`src/rtl/data_mem_requester_if.sv`:
```
// ============================================================================
//  Module      : data_mem_requester_if
//  Description : Data-memory request/ready handshake bundle.
//                master : requester side (drives requests and command)
//                slave  : memory side (drives ready pulses and read data)
//  Signals     : read_request, write_request  - level requests
//                address, block_size, write_data - memory command
//                read_ready, write_ready, write_finished - one-cycle pulses
//                read_data - right-aligned read data
//  Revision    : 1.0 - initial release
// ============================================================================
`default_nettype none

interface data_mem_requester_if;
    logic        read_request;
    logic        write_request;
    logic [63:0] address;
    logic [1:0]  block_size;
    logic [63:0] write_data;
    logic        read_ready;
    logic        write_ready;
    logic        write_finished;
    logic [63:0] read_data;

    modport master (
        output read_request, write_request, address, block_size, write_data,
        input  read_ready, write_ready, write_finished, read_data
    );

    modport slave (
        input  read_request, write_request, address, block_size, write_data,
        output read_ready, write_ready, write_finished, read_data
    );
endinterface

`default_nettype wire

```
`src/rtl/data_mem_requester.sv`:
```
// ============================================================================
//  Module      : data_mem_requester
//  Description : Initiator side of the data-memory request/ready handshake.
//                Accepts one load or store command at a time, drives the
//                memory request, waits for the memory pulses (with timeout),
//                size-extends load data and reports completion.
//  Ports       : clk, rst_n (async, active-low)
//                start_load, start_store, cmd_address, cmd_size, cmd_signed,
//                cmd_wdata                   - command from the memory stage
//                busy, done, error, load_data - status/result to the pipeline
//                mem (master modport)        - memory handshake bundle
//  Parameters  : TIMEOUT_CYCLES - wait-state cycle limit before abort (>=1)
//  Revision    : 1.0 - initial release
// ============================================================================
`default_nettype none

module data_mem_requester #(
    parameter int TIMEOUT_CYCLES = 64
) (
    input  wire         clk,
    input  wire         rst_n,
    input  wire         start_load,
    input  wire         start_store,
    input  wire  [63:0] cmd_address,
    input  wire  [1:0]  cmd_size,
    input  wire         cmd_signed,
    input  wire  [63:0] cmd_wdata,
    output logic        busy,
    output logic        done,
    output logic        error,
    output logic [63:0] load_data,
    data_mem_requester_if.master mem
);

    localparam int                c_cnt_w   = $clog2(TIMEOUT_CYCLES + 1);
    localparam logic [c_cnt_w-1:0] c_timeout = c_cnt_w'(TIMEOUT_CYCLES);

    typedef enum logic [2:0] {
        ST_IDLE           = 3'd0,
        ST_RD_WAIT        = 3'd1,
        ST_WR_WAIT_READY  = 3'd2,
        ST_WR_WAIT_FINISH = 3'd3,
        ST_GAP            = 3'd4
    } state_t;

    state_t               r_state,  w_state;
    logic [c_cnt_w-1:0]   r_cnt,    w_cnt;
    logic                 r_signed, w_signed;
    logic                 r_busy,   w_busy;
    logic                 r_done,   w_done;
    logic                 r_error,  w_error;
    logic [63:0]          r_load_data, w_load_data;
    logic                 r_rreq,   w_rreq;
    logic                 r_wreq,   w_wreq;
    logic [63:0]          r_addr,   w_addr;
    logic [1:0]           r_size,   w_size;
    logic [63:0]          r_wdata,  w_wdata;
    logic                 w_timeout;

    // Right-aligned read data narrowed to the access size, then sign- or
    // zero-extended to the full 64 bits.
    function automatic logic [63:0] extend_load(input logic [63:0] d,
                                                input logic [1:0]  sz,
                                                input logic        sg);
        logic [63:0] v;
        case (sz)
            2'd0:    v = {{56{sg & d[7]}},  d[7:0]};
            2'd1:    v = {{48{sg & d[15]}}, d[15:0]};
            2'd2:    v = {{32{sg & d[31]}}, d[31:0]};
            default: v = d;
        endcase
        return v;
    endfunction

    assign w_timeout = (r_cnt == c_timeout);

    always_comb begin
        w_state     = r_state;
        w_cnt       = '0;
        w_signed    = r_signed;
        w_busy      = 1'b0;
        w_done      = 1'b0;
        w_error     = 1'b0;
        w_load_data = r_load_data;
        w_rreq      = r_rreq;
        w_wreq      = r_wreq;
        w_addr      = r_addr;
        w_size      = r_size;
        w_wdata     = r_wdata;

        case (r_state)
            ST_IDLE: begin
                // Load has priority; a simultaneous store is dropped.
                if (start_load) begin
                    w_addr   = cmd_address;
                    w_size   = cmd_size;
                    w_signed = cmd_signed;
                    w_rreq   = 1'b1;
                    w_state  = ST_RD_WAIT;
                end else if (start_store) begin
                    w_addr   = cmd_address;
                    w_size   = cmd_size;
                    w_wdata  = cmd_wdata;
                    w_wreq   = 1'b1;
                    w_state  = ST_WR_WAIT_READY;
                end
            end

            ST_RD_WAIT: begin
                // The expected pulse takes priority over a coincident timeout.
                if (mem.read_ready) begin
                    w_load_data = extend_load(mem.read_data, r_size, r_signed);
                    w_rreq      = 1'b0;
                    w_done      = 1'b1;
                    w_state     = ST_GAP;
                end else if (w_timeout) begin
                    w_rreq  = 1'b0;
                    w_done  = 1'b1;
                    w_error = 1'b1;
                    w_state = ST_GAP;
                end else begin
                    w_cnt = r_cnt + 1'b1;
                end
            end

            ST_WR_WAIT_READY: begin
                // write_finished is not looked at here, so an early one is
                // ignored. The counter restarts on entry to WR_WAIT_FINISH.
                if (mem.write_ready) begin
                    w_state = ST_WR_WAIT_FINISH;
                end else if (w_timeout) begin
                    w_wreq  = 1'b0;
                    w_done  = 1'b1;
                    w_error = 1'b1;
                    w_state = ST_GAP;
                end else begin
                    w_cnt = r_cnt + 1'b1;
                end
            end

            ST_WR_WAIT_FINISH: begin
                if (mem.write_finished) begin
                    w_wreq  = 1'b0;
                    w_done  = 1'b1;
                    w_state = ST_GAP;
                end else if (w_timeout) begin
                    w_wreq  = 1'b0;
                    w_done  = 1'b1;
                    w_error = 1'b1;
                    w_state = ST_GAP;
                end else begin
                    w_cnt = r_cnt + 1'b1;
                end
            end

            // One cycle with both requests low so the memory always sees a
            // fresh rising edge on the next request.
            ST_GAP: begin
                w_state = ST_IDLE;
            end

            default: begin
                w_rreq  = 1'b0;
                w_wreq  = 1'b0;
                w_state = ST_IDLE;
            end
        endcase

        w_busy = (w_state != ST_IDLE);
    end

    always_ff @(posedge clk or negedge rst_n) begin
        if (!rst_n) begin
            r_state     <= ST_IDLE;
            r_cnt       <= '0;
            r_signed    <= 1'b0;
            r_busy      <= 1'b0;
            r_done      <= 1'b0;
            r_error     <= 1'b0;
            r_load_data <= '0;
            r_rreq      <= 1'b0;
            r_wreq      <= 1'b0;
            r_addr      <= '0;
            r_size      <= '0;
            r_wdata     <= '0;
        end else begin
            r_state     <= w_state;
            r_cnt       <= w_cnt;
            r_signed    <= w_signed;
            r_busy      <= w_busy;
            r_done      <= w_done;
            r_error     <= w_error;
            r_load_data <= w_load_data;
            r_rreq      <= w_rreq;
            r_wreq      <= w_wreq;
            r_addr      <= w_addr;
            r_size      <= w_size;
            r_wdata     <= w_wdata;
        end
    end

    assign busy              = r_busy;
    assign done              = r_done;
    assign error             = r_error;
    assign load_data         = r_load_data;
    assign mem.read_request  = r_rreq;
    assign mem.write_request = r_wreq;
    assign mem.address       = r_addr;
    assign mem.block_size    = r_size;
    assign mem.write_data    = r_wdata;

endmodule

`default_nettype wire

```
`src/flat_wrapper.sv`:
```
// flat-port wrapper written by rule: the top's interface ports become plain ports
module data_mem_requester_flat 
#(
    parameter int TIMEOUT_CYCLES = 64
)
  (clk, rst_n, start_load, start_store, cmd_address, cmd_size, cmd_signed, cmd_wdata, busy, done, error, load_data, mem_read_request, mem_write_request, mem_address, mem_block_size, mem_write_data, mem_read_ready, mem_write_ready, mem_write_finished, mem_read_data);
  data_mem_requester_if mem_i ();
  input  wire clk;
  input  wire rst_n;
  input  wire start_load;
  input  wire start_store;
  input  wire  [63:0] cmd_address;
  input  wire  [1:0] cmd_size;
  input  wire cmd_signed;
  input  wire  [63:0] cmd_wdata;
  output logic busy;
  output logic done;
  output logic error;
  output logic [63:0] load_data;
  output wire logic [$bits(mem_i.read_request)-1:0] mem_read_request;
  output wire logic [$bits(mem_i.write_request)-1:0] mem_write_request;
  output wire logic [$bits(mem_i.address)-1:0] mem_address;
  output wire logic [$bits(mem_i.block_size)-1:0] mem_block_size;
  output wire logic [$bits(mem_i.write_data)-1:0] mem_write_data;
  input wire logic [$bits(mem_i.read_ready)-1:0] mem_read_ready;
  input wire logic [$bits(mem_i.write_ready)-1:0] mem_write_ready;
  input wire logic [$bits(mem_i.write_finished)-1:0] mem_write_finished;
  input wire logic [$bits(mem_i.read_data)-1:0] mem_read_data;
  assign mem_read_request = mem_i.read_request;
  assign mem_write_request = mem_i.write_request;
  assign mem_address = mem_i.address;
  assign mem_block_size = mem_i.block_size;
  assign mem_write_data = mem_i.write_data;
  assign mem_i.read_ready = mem_read_ready;
  assign mem_i.write_ready = mem_write_ready;
  assign mem_i.write_finished = mem_write_finished;
  assign mem_i.read_data = mem_read_data;
  data_mem_requester #(.TIMEOUT_CYCLES(TIMEOUT_CYCLES)) u_core (.clk(clk), .rst_n(rst_n), .start_load(start_load), .start_store(start_store), .cmd_address(cmd_address), .cmd_size(cmd_size), .cmd_signed(cmd_signed), .cmd_wdata(cmd_wdata), .busy(busy), .done(done), .error(error), .load_data(load_data), .mem(mem_i));
endmodule
```
`config.mk`:
```
export PLATFORM = asap7
export DESIGN_NAME = data_mem_requester_flat
export DESIGN_NICKNAME = d
export VERILOG_FILES = /design/src/rtl/data_mem_requester_if.sv /design/src/rtl/data_mem_requester.sv /design/src/flat_wrapper.sv
export SDC_FILE = /design/constraint.sdc
export NUM_CORES = 1
export LEC_CHECK = 0
export ABC_AREA = 1
export BUFFER_PORTS_ARGS = -buffer_cell BUFx3_ASAP7_75t_R
export CAP_MARGIN = 5
export CORE_MARGIN = 0.75
export CORE_UTILIZATION = 45
export CORNER = TC
export DETAILED_ROUTE_END_ITERATION = 7
export GPL_TIMING_DRIVEN = 0
export PLACE_DENSITY = 0.77
export SLEW_MARGIN = 10
export SYNTH_ARGS = -nofsm -noshare
export SYNTH_HDL_FRONTEND = slang
export SYNTH_SLANG_ARGS = --single-unit
export TNS_END_PERCENT = 20
```
`constraint.sdc`:
```
# times in ps, capacitances in fF
create_clock -name clk -period 350 [get_ports clk]
set_input_delay 70 -clock clk [delete_from_list [all_inputs] [get_ports clk]]
set_output_delay 70 -clock clk [all_outputs]
set_load 5 [all_outputs]
```
== Word-level counts from Yosys, hierarchy flattened ==
Index checks and enable logic that the tools add are counted.

* Flip-flop bits (word level): 210
* Bits in latches: 0
* RAM bits: 0
* Bits in read-only memories: 0
* Output and inout bits: 199
* Memories: 0

* Add/sub/neg operators: 1
* Multiply operators: 0
* Divide/modulo/power cells: 0
* Magnitude comparators: 0
* Equality and inequality tests: 12
* Shift operators: 0
* Multiplexer cells: 35
* Bitwise logic cells: 6
* Reductions and logical operators: 12

{| class="wikitable"
|+ Operators by type and width
! cell !! count
|-
| case mux 64 bit (3 select lines) || 1
|-
| 2-to-1 mux 64 bit || 2
|-
| 2-to-1 mux 7 bit || 4
|-
| case mux 7 bit (3 select lines) || 1
|-
| 2-to-1 mux 3 bit || 6
|-
| 2-to-1 mux 1 bit || 14
|-
| case mux 3 bit (4 select lines) || 1
|-
| case mux 1 bit (3 select lines) || 3
|-
| inequality test 2 bit, second input constant || 4
|-
| adder 7 x 1 -> 7 bit, second input constant || 1
|-
| == test 7 bit, second input constant || 1
|-
| == test 3 x 2 -> 1 bit, second input constant || 2
|-
| AND reduction 2 bit || 3
|-
| AND reduction 3 bit || 2
|-
| 2-to-1 mux 2 bit || 2
|-
| case mux 1 bit (4 select lines) || 1
|-
| AND reduction 4 bit || 1
|-
| AND 1 bit || 3
|-
| == test 3 x 1 -> 1 bit, second input constant || 1
|-
| == test 3 bit, second input constant || 1
|-
| zero test 3 bit || 1
|-
| inequality test 3 x 2 -> 1 bit, second input constant || 1
|-
| NOT 1 bit || 3
|-
| nonzero test 3 bit || 1
|-
| 6 further kinds || 6
|}

== Depth between registers and ports, before layout ==
Gate-level depths: netlist (run 1).

* Depth in word-level cells: 5
* Depth in mapped cells: 9
* Gate-level depth less buffers: 7

== Worst setup path before layout (run 1) ==
OpenSTA, ideal clock, no wires.

* Path kind: register to register
* Start: register u_core.r_state[0]
* End: register u_core.r_load_data[32] (netlist: u_core.load_data[32])
* Setup time: 26.8 ps
* Data arrival time: 251.4 ps
* Data required time: 323.2 ps
* Setup slack: 71.8 ps
* Cell stages (with the launch flop): 9
* Period minus slack after synthesis: 278.2 ps
* Cell sequence: DFFASRHQNx1 -> INVx2 -> NAND2x2 -> NOR2x2 -> AND2x4 -> BUFx6f -> BUFx3 -> NOR2x1 -> AOI21x1

* Cells in the longest elaborated chain, start to end: 2

{| class="wikitable"
|+ RTL lines
! item !! line !! source
|-
| start: declaration || data_mem_requester.sv:46 || <nowiki>state_t r_state, w_state;</nowiki>
|-
| start signal: assignment || data_mem_requester.sv:187 || <nowiki>r_state <= w_state;</nowiki>
|-
| == test 3 x 1 -> 1 bit || data_mem_requester.sv:91 || <nowiki>case (r_state)</nowiki>
|-
| AND reduction 2 bit (no source line) || - ||
|-
| end signal: assignment || data_mem_requester.sv:193 || <nowiki>r_load_data <= w_load_data;</nowiki>
|-
| end: declaration || data_mem_requester.sv:52 || <nowiki>logic [63:0] r_load_data, w_load_data;</nowiki>
|}

Every way passes these cells.
A chain may end at the register's enable or synchronous reset.

== Worst setup path in the final report (run 1) ==
* Start: register u_core.r_size[1] (netlist: u_core.mem.block_size[1])
* End: output port mem_block_size[1]

{| class="wikitable"
|+ RTL lines
! item !! line !! source
|-
| start: declaration || data_mem_requester.sv:56 || <nowiki>logic [1:0] r_size, w_size;</nowiki>
|-
| start signal: assignment || data_mem_requester.sv:197 || <nowiki>r_size <= w_size;</nowiki>
|-
| end: declaration || flat_wrapper.sv:23 || <nowiki>output wire logic [$bits(mem_i.block_size)-1:0] mem_block_size;</nowiki>
|}

No word-level cell between the ends.

==> metrics.csv, run 1 <==
stage;metric;value;unit
outcome;outcome;finished, final reports clean;
clock_tree;clock_sinks;209;
min_path;hold_path_class;in -> reg;
timing;fmax;3030;MHz
clock_tree;htree_num_levels;1;
synthesis;synth_cell_types;27;
detailed_routing;routed_via_density;6.04;
synthesis;syn_avg_cell_area;0.138;sq um
setup_path;setup.worst_path.end_class;primary output;
synthesis;synth_area_leaders;DFFASRHQNx1 54%, AO21x1 8.4%, NOR2x1 7.8%, INVx1 7.7%, AOI21x1 5.5%;
detailed_routing;drt_first_pass_iters;4;
place;hpwl;2670;um
min_path;holdPathStages;3;
die;core;319;sq um
min_path;hold_end;u_core.mem.write_data[29];
die;die_w;19.5;um
setup_path;critPathRequiredTime;280;ps
detailed_routing;vias;11900;
clock_tree;clkTransAtPathRegs;16;ps
synthesis;yosys_warnings;1;
power;power.total;4480;uW
power;ir_drop;4900;uV
detailed_routing;routed_wl;3590;um
place;postPlaceCellArea;194;sq um
layout;antenna_cells;0;
synthesis;syn-cell-area;146;sq um
place;place_congestion;0.584;
layout;regArea;79.2;sq um
clock_tree;cts_buffer_depth;3;
clock_tree;insertion_delay;97;ps
synthesis;post-synth-top-area-fraction;54.4;%
synthesis;syn_inst;1051;
setup_path;worst_ep_arrival_time;261;ps
global_route;grt_usage;11.2;%
timing;fin_worst_skew;7.57;ps
layout;drive_gt1_share;38.6;%
timing;hold_viol;0;
layout;nets;2021;
place;dp.cells;1793;
synthesis;synth_top_area_cell;DFFASRHQNx1;
global_route;grt_max_degree;92;
setup_path;timing.rr.end;u_core.load_data[42];
die;die_area;380;sq um
global_route;overflow;0;
layout;fin_cells;1965;
flow_run;drv_cap;0;
timing;slew_violations;0;
setup_path;r2r-start;u_core.mem.block_size[1];
timing;layout_worst_path_cycle_share;94.4;%
setup_path;critical_path_class;reg -> out;
detailed_routing;avgRoutedWirePerCell;1.83;um
setup_path;reg2reg_slack;27;ps
die;die_h;19.5;um
detailed_routing;initialDrtViolationCount;308;
clock_tree;cts_buffers;26;
setup_path;cp-start-kind;flop;
power;power_leakage;0.152;uW
layout;area_delta_synth_final;44.4;%
detailed_routing;drtAntennaViolNets;0;
layout;num-fill-cells;1633;
global_route;grt_first_pass_wirelength;5660;um
timing;final.setup.tns;0;ps
place;numPortBuffers;400;
setup_path;worstPathMaxFanout;19;
die;initial_core_util;45.5;%
setup_path;rr_worst_depth;6;
synthesis;ys_seq_area_share;54.4;%
layout;layout_commonest_cell;BUFx3;
die;io-pin-count;401;
timing;rsz0062_at_grt;false;
timing;hold-worst-slack;5.06;ps
clock_tree;root_buffer;BUFx4;
die;rows;66;
timing;tightestPinTransition;170;ps
power;p_per_area;21300;nW/um^2
timing;min_period;331;ps
clock_tree;cts_tree;done;
layout;post-route-cell-area;210;sq um
layout;multiInputGateArea;49.9;sq um
timing;setup_violations;0;
timing;relSlewSlack;46.8;%
global_route;grt_pass1_vias;11300;
detailed_routing;drc;0;
synthesis;ys_ff_latch;209;
layout;final_cell_mix;406 x BUFx3, 256 x INVx1, 209 x DFFASRHQNx1, 209 x TIEHIx1, 182 x BUFx2;
min_path;hp-start;cmd_wdata[29];
-- repair_timing --
item,4_1_cts,5_1_grt
setup endpoints to repair,1,0
hold buffers,93,38
gates resized for setup,0,0
setup buffers,0,0
hold endpoints to repair,124,38
-- synth_stat cells --
master,instances
INVx2,3
AND2x4,1
NOR2x1,130
AND2x2,6
NAND2x1,23
BUFx2,43
OA21x2,53
XNOR2x2,1
TIEHIx1,1
OR4x1,1
NOR2x2,2
NAND2x2,3
AND4x1,1
DFFASRHQNx1,209
INVx1,256
AOI21x1,68
NAND3x1,2
BUFx3,7
XOR2x2,3
NOR3x1,1
NAND3x2,1
BUFx4f,2
BUFx6f,6
OAI21x1,12
AND3x1,74
INVx3,2
AO21x1,140
-- state kept, by name, summed over array words and instances, names as in the netlist --
signal	cells
u_core.r_cnt	7
u_core.busy	1
u_core.mem.write_data	64
u_core.load_data	64
u_core.mem.address	64
u_core.r_signed	1
u_core.mem.block_size	2
u_core.error	1
u_core.done	1
u_core.r_state	2
u_core.mem.read_request	1
u_core.mem.write_request	1
-- through the flow --
stage                     utilization (%)  worst slack [ps]
after floorplan                         -              71.8
after detailed placement             60.9              45.2
after global placement               60.6              17.3
after global routing                 65.8              7.86
after CTS                            64.9              16.5
final                                65.8              19.5
-- per-layer routing --
layer  routed length, um  vias to the layer above  global-route usage, %
M5                   212                        0                   3.61
M4                   501                      259                   4.84
M3                  1670                      930                   21.9
M6                     0                        0                      0
M2                  1200                     6145                   25.0
M1                     -                     4526                      -
M7                     0                        -                      0
-- cells by family after synthesis --
family,share of synthesized area [%]
AND/OR/NAND/NOR,15.3
other,0.0301
buffers and inverters,11.3
XOR/XNOR,0.441
AO/OA/AOI/OAI,18.5
flip-flops,54.4
-- worst max-delay path: stages (launching register included) --
cell	delay, ps
DFFASRHQNx1	74
INVx3	47
BUFx3	38
-- worst max path at each step --
stage,slack [ps],to,from
5_1_grt,8,mem_block_size[1],u_core.mem.block_size[1]
2_1_floorplan,72,u_core.load_data[32],u_core.r_state[0]
3_5_place_dp,45,u_core.load_data[32],u_core.r_state[0]
6_report,19,mem_block_size[1],u_core.mem.block_size[1]
4_1_cts,16,mem_block_size[1],u_core.mem.block_size[1]
3_3_place_gp,17,u_core.load_data[51],rst_n
-- layout make-up --
cell class | count | share of cell area [%]
Timing Repair Buffer | 533 | 21.7
Tap cell | 132 | 1.83
Tie cell | 209 | 4.35
Buffer | 57 | 2.28
Sequential cell | 209 | 37.7
Clock buffer | 42 | 2.96
Inverter | 261 | 5.48
Multi-Input combinational cell | 522 | 23.7
-- power by group --
| group | internal (uW) | switching [uW] | leakage (uW) |
|---|---|---|---|
| clock | 327 | 242 | 0.00813 |
| sequential | 1180 | 160 | 0.0358 |
| combinational | 1020 | 1550 | 0.108 |
| total | 2530 | 1950 | 0.152 |
Power figures use the tool's default switching activity.
==> run 2: changes to the inputs <==
- REMOVE_ABC_BUFFERS: unset -> 1
==> run 2 against run 1 <==
  * The flow now finishes with violations (setup timing)
  * Hold slack improved by 0.70 ps
  * Sequential cell count did not move
  * Clock power rose by 7.2%
  * Wire length rose by 3.4%
  * Via count rose by 1.6%
==> metrics.csv, run 2 (synthesis results as in run 1) <==
stage;metric;value;unit;change
detailed_routing;routed_via_density;6.08;;+0.68%
layout;nets;2038;;+0.84%
clock_tree;cts_tree;done;;
min_path;hold_path_class;in -> reg;;
timing;tightestPinTransition;250;ps;+79.3 ps
setup_path;setup.worst_path.end_class;flop;;
clock_tree;clkTransAtPathRegs;16;ps;about the same
global_route;grt_usage;11.5;%;+0.28 points
power;intPower;2640;uW;+4.2%
setup_path;worstPathMaxFanout;98;;+79
power;switching_share;42.8;%;-0.71 points
outcome;outcome;complete, but fails checks;;
timing;finalWorstSetupSlack;-25.7;ps;-45.2 ps
die;die_w;19.5;um;unchanged
power;power.total;4610;uW;+2.9%
layout;area_delta_synth_final;47.4;%;
timing;hold_viol;0;;unchanged
die;die_h;19.5;um;unchanged
place;postPlaceCellArea;194;sq um;-0.29%
timing;setup_violations;28;;+28
power;power_frac_comb;57.7;%;+0.4 points
flow_run;drv_cap;0;;unchanged
power;ir_drop;5000;uV;+2.2%
layout;post-route-cell-area;214;sq um;+2.1%
detailed_routing;vias;12100;;+1.6%
layout;antenna_cells;0;;unchanged
layout;final_cell_mix;426 x BUFx3, 256 x INVx1, 209 x DFFASRHQNx1, 209 x TIEHIx1, 162 x BUFx2;;
detailed_routing;drt_first_pass_iters;4;;unchanged
die;initial_core_util;45.5;%;unchanged
die;io-pin-count;401;;unchanged
layout;fin_cells;1983;;+0.92%
clock_tree;clock_sinks;209;;unchanged
setup_path;critical_path_class;reg -> reg;;
detailed_routing;routed_wl;3710;um;+3.4%
place;place_congestion;0.574;;-1.7%
setup_path;cp-start-kind;flop;;
power;clkPwrFrac;13.2;%;+0.5 points
place;hpwl;2600;um;-2.5%
power;p_sw;1970;uW;+1.2%
die;rows;66;;unchanged
clock_tree;htree_num_levels;1;;unchanged
detailed_routing;drc;0;;unchanged
detailed_routing;avgRoutedWirePerCell;1.87;um;+2.5%
timing;min_period;376;ps;+45.2 ps
timing;slew_violations;0;;unchanged
layout;num-fill-cells;1558;;-4.6%
power;p_per_area;21500;nW/um^2;+0.86%
die;die_area;380;sq um;unchanged
timing;relSlewSlack;22.0;%;-25 points
timing;fmax;2660;MHz;-12%
detailed_routing;drtAntennaViolNets;0;;unchanged
timing;fin_worst_skew;6.94;ps;-0.629 ps
timing;layout_worst_path_cycle_share;107;%;+13 points
setup_path;critPathRequiredTime;425;ps;+145 ps
clock_tree;cts_buffer_depth;3;;unchanged
clock_tree;cts_buffers;26;;unchanged
global_route;overflow;0;;unchanged
layout;layout_commonest_cell;BUFx3;;
place;dp_slack;-122;ps;-167 ps
power;power_frac_seq;29.1;%;-0.9 points
global_route;grt_max_degree;87;;-5.4%
detailed_routing;initialDrtViolationCount;296;;-3.9%
setup_path;worst_ep_arrival_time;451;ps;+190 ps
clock_tree;root_buffer;BUFx4;;
global_route;grt_pass1_vias;11600;;+2.7%
place;dp.cells;1754;;-2.2%
die;core;319;sq um;unchanged
outcome;violations;setup timing;;
global_route;grt_first_pass_wirelength;5770;um;+1.9%
power;power_leakage;0.159;uW;+5.0%
place;numPortBuffers;400;;unchanged
layout;drive_gt1_share;39.1;%;+0.54 points
clock_tree;insertion_delay;98;ps;about the same
layout;finish.utilization;67.1;%;+1.4 points
run 2: repair_timing:
| item | 4_1_cts | 5_1_grt |
|---|---|---|
| resized for setup | 2 | 1 |
| pin swaps | 3 | 2 |
| endpoints found under the hold margin | 160 | 44 |
| setup buffers | 8 | 20 |
| cloned | 2 | 0 |
| setup endpoints to repair | 162 | 38 |
| hold buffers | 113 | 44 |
run 2: metal layers:
layer  share of wire (%)  routed length [um]  global-route usage [%]
M2                    31                1150                    23.4
M3                    49                1820                    23.7
M4                    14                 501                    5.06
M5                   6.3                 232                    4.34
M6                     0                   0                       0
M7                 0.027                   1                       0
run 2: worst paths after layout:
path | start | to | slack, ps | cells past startpoint
min reg2reg | u_core.mem.read_request | u_core.mem.read_request | 56 | 1
max | u_core.r_state[0] | u_core.load_data[8] | -26 | 7
max in group asynchronous | rst_n | u_core.r_cnt[6] | 246 | 3
min | mem_read_data[46] | u_core.load_data[46] | 6 | 4
min in group asynchronous | rst_n | u_core.mem.address[46] | 8 | 3
max reg2reg | u_core.r_state[0] | u_core.load_data[8] | -26 | 7
run 2: power groups by stage:
| stage | clock (uW) | sequential, uW | combinational (uW) |
|---|---|---|---|
| finish | 610 | 1340 | 2660 |
| global route | 641 | 1360 | 2760 |
| CTS | 617 | 1340 | 2600 |
| detailed placement | 0 | 1360 | 2530 |
| global placement | 0 | 1350 | 2450 |
| floorplan | 0 | 1340 | 1750 |
run 2: critical path: stages (launching register included):
cell and delay, ps:
DFFASRHQNx1 68, INVx2 23, NAND2x2 24, NOR2x2 23, AND2x6 33, BUFx24 31
NAND2x1 47, OA21x2 28
run 2: final cells by class:
| type | count | area (sq um) | area share (%) |
|---|---|---|---|
| sequential | 209 | 79.2 | 37.0 |
| timing repair buffer | 605 | 53.8 | 25.1 |
| multi-input combinational | 524 | 50.1 | 23.4 |
| inverter | 261 | 11.5 | 5.38 |
| tie | 209 | 9.14 | 4.26 |
| clock buffer | 42 | 6.71 | 3.13 |
| tap | 132 | 3.85 | 1.80 |
| clock inverter | 1 | 0.0729 | 0.0340 |
run 2: metrics by stage:
| stage | hold WS, ps | TNS, ps |
|---|---|---|
| after floorplan | 48.8 | -25682 |
| after global placement | 56.6 | -41974 |
| after detailed placement | 57.3 | -9803 |
| after CTS | 0.0156 | -141 |
| after global routing | 0.114 | -7.72 |
| final | 5.76 | -407 |
==> run 3: changes to the inputs <==
--- a/constraint.sdc
+++ b/constraint.sdc
@@ -4,2 +4,2 @@
 set_output_delay 70 -clock clk [all_outputs]
-set_load 5 [all_outputs]
+set_load 1 [all_outputs]
==> run 3 against run 2 <==
  * The run still ends with setup timing unresolved
  * Global-route usage did not move
  * Final cell count fell by 0.25%
  * Die area did not move
  * Worst setup slack improved by 9.6 ps
  * Wire length is essentially flat
  * Utilization is 0.14 points lower
  * First-iteration DRC count shrank 7.4%
  * Clock power barely moved
  * Sequential share of layout area rose by 0.075 points
==> metrics.csv, run 3 (synthesis results as in run 1) <==
stage;metric;value;unit;change
outcome;outcome;complete, but fails checks;;
outcome;violations;setup timing;;
timing;tightestPinTransition;253;ps;+3.91 ps
clock_tree;clock_sinks;209;;unchanged
clock_tree;insertion_delay;98;ps;about the same
layout;area_delta_synth_final;47.1;%;
min_path;hold_end;u_core.load_data[46];;
place;numPortBuffers;400;;unchanged
power;ir_drop;4590;uV;-8.2%
detailed_routing;initialDrtViolationCount;274;;-7.4%
setup_path;rr_worst_depth;7;;unchanged
timing;slew_violations;0;;unchanged
detailed_routing;wl_m2;1150;um;-0.17%
clock_tree;root_buffer;BUFx4;;
detailed_routing;drt_first_pass_iters;4;;unchanged
power;intPower;2610;uW;-1.1%
timing;relSlewSlack;20.8;%;-1.2 points
place;hpwl;2600;um;unchanged
global_route;grt_first_pass_wirelength;5770;um;unchanged
setup_path;setup.worst_path.end_class;flop;;
setup_path;worst_ep_arrival_time;442;ps;-8 ps
setup_path;cp-start-kind;flop;;
place;postPlaceCellArea;194;sq um;unchanged
place;place_congestion;0.574;;unchanged
layout;layout_commonest_cell;BUFx3;;
detailed_routing;drtAntennaViolNets;0;;unchanged
min_path;hp-start;mem_read_data[46];;
setup_path;r2r-start;u_core.r_state[0];;
die;rows;66;;unchanged
power;power_leakage;0.159;uW;-0.34%
detailed_routing;avgRoutedWirePerCell;1.87;um;+0.17%
die;die_h;19.5;um;unchanged
global_route;grt_pass1_vias;11600;;unchanged
layout;antenna_cells;0;;unchanged
timing;hold-worst-slack;5.12;ps;-0.641 ps
timing;min_period;366;ps;-9.64 ps
die;die_w;19.5;um;unchanged
detailed_routing;wl_m3;1820;um;unchanged
detailed_routing;routed_via_density;6.09;;+0.24%
power;switching_share;35.8;%;-7.0 points
timing;finalWorstSetupSlack;-16.1;ps;+9.64 ps
clock_tree;htree_num_levels;1;;unchanged
layout;finish.utilization;67.0;%;-0.14 points
layout;post-route-cell-area;214;sq um;-0.20%
setup_path;timing.rr.end;u_core.load_data[11];;
power;clkPwrFrac;15.0;%;+1.8 points
power;p_sw;1460;uW;-26%
setup_path;worstPathMaxFanout;98;;unchanged
timing;fmax;2730;MHz;+2.6%
timing;layout_worst_path_cycle_share;105;%;-2.8 points
global_route;grt_max_degree;87;;unchanged
clock_tree;cts_buffers;26;;unchanged
detailed_routing;routed_wl;3710;um;about the same
setup_path;critPathRequiredTime;426;ps;about the same
detailed_routing;drc;0;;unchanged
power;p_per_area;19000;nW/um^2;-12%
setup_path;critical_path_class;reg -> reg;;
die;die_area;380;sq um;unchanged
die;initial_core_util;45.5;%;unchanged
timing;hold_viol;0;;unchanged
die;io-pin-count;401;;unchanged
timing;fin_worst_skew;6.68;ps;-0.267 ps
power;power.total;4070;uW;-12%
timing;final.setup.tns;-124;ps;+282 ps
flow_run;drv_cap;0;;unchanged
detailed_routing;vias;12000;;-0.0083%
timing;setup_violations;14;;-50%
layout;final_cell_mix;421 x BUFx3, 256 x INVx1, 209 x DFFASRHQNx1, 209 x TIEHIx1, 162 x BUFx2;;
die;core;319;sq um;unchanged
clock_tree;cts_buffer_depth;3;;unchanged
clock_tree;cts_tree;done;;
layout;nets;2033;;-0.25%
min_path;hold_path_class;in -> reg;;
clock_tree;clkTransAtPathRegs;17;ps;about the same
min_path;holdPathStages;4;;unchanged
global_route;overflow;0;;unchanged
power;power_frac_comb;52.0;%;-5.7 points
layout;num-fill-cells;1565;;+0.45%
layout;drive_gt1_share;38.9;%;-0.16 points
global_route;grt_usage;11.5;%;unchanged
power;power_frac_seq;33.0;%;+3.9 points
setup_path;reg2reg_slack;-16;ps;+10 ps
detailed_routing;wl_m4;499;um;-0.40%
[run 3: cell count changes in the layout (fill, tap and decap cells not counted), sizes merged]
| cell | previous run | this run |
|---|---|---|
| BUF | 647 | 642 |
[run 3: repair_timing]
action / CTS / global route
hold endpoints to repair: 160 / 44
hold buffers: 113 / 44
gates cloned: 2 / 0
setup endpoints to repair: 162 / 38
pin swaps: 3 / 2
setup buffers: 8 / 15
gates resized for setup: 2 / 1
[run 3: stage by stage]
stage	cells	setup slack, ps
final	1978	-16.1
after global routing	1978	-0.0686
after CTS	1920	-8.91
after detailed placement	1754	-122
after global placement	1733	-337
after floorplan	1201	-192
[run 3: routing by layer]
metal | up-vias | global-route usage (%) | part of all wire (%)
M1 | 4553 | - | -
M2 | 6239 | 23.4 | 31
M3 | 962 | 23.7 | 49
M4 | 289 | 5.06 | 13
M5 | 4 | 4.34 | 6.3
M6 | 2 | 0 | 0
M7 | - | 0 | 0.027
[run 3: final cells by class]
type	instances	area [sq um]	share of cell area (%)
sequential	209	79.2	37.0
inverter	261	11.5	5.39
tap	132	3.85	1.80
tie	209	9.14	4.27
multi-input combinational	524	50.1	23.4
timing repair buffer	600	53.3	24.9
clock inverter	1	0.0729	0.0341
clock buffer	42	6.71	3.13
[run 3: how the worst max path moves through the flow]
stage | start | to
finish | u_core.r_state[0] | u_core.load_data[11]
global placement | start_store | u_core.busy
detailed placement | u_core.done | u_core.mem.address[13]
global route | u_core.r_state[0] | u_core.mem.write_data[14]
floorplan | start_store | u_core.busy
CTS | u_core.r_state[0] | u_core.load_data[12]
[run 3: worst max-delay path: stages, from the launching register on]
cell and delay [ps]:
DFFASRHQNx1 68, INVx2 23, NAND2x2 24, NOR2x2 23
AND2x6 33, BUFx24 31, NAND2x1 45, OA21x2 28
[run 3: power groups by stage]
stage          Clock [uW]  Sequential [uW]  Combinational [uW]
2_1_floorplan           0             1340                1230
3_3_place_gp            0             1350                1920
3_5_place_dp            0             1360                2000
4_1_cts               617             1340                2070
5_1_grt               641             1360                2220
6_report              611             1340                2110
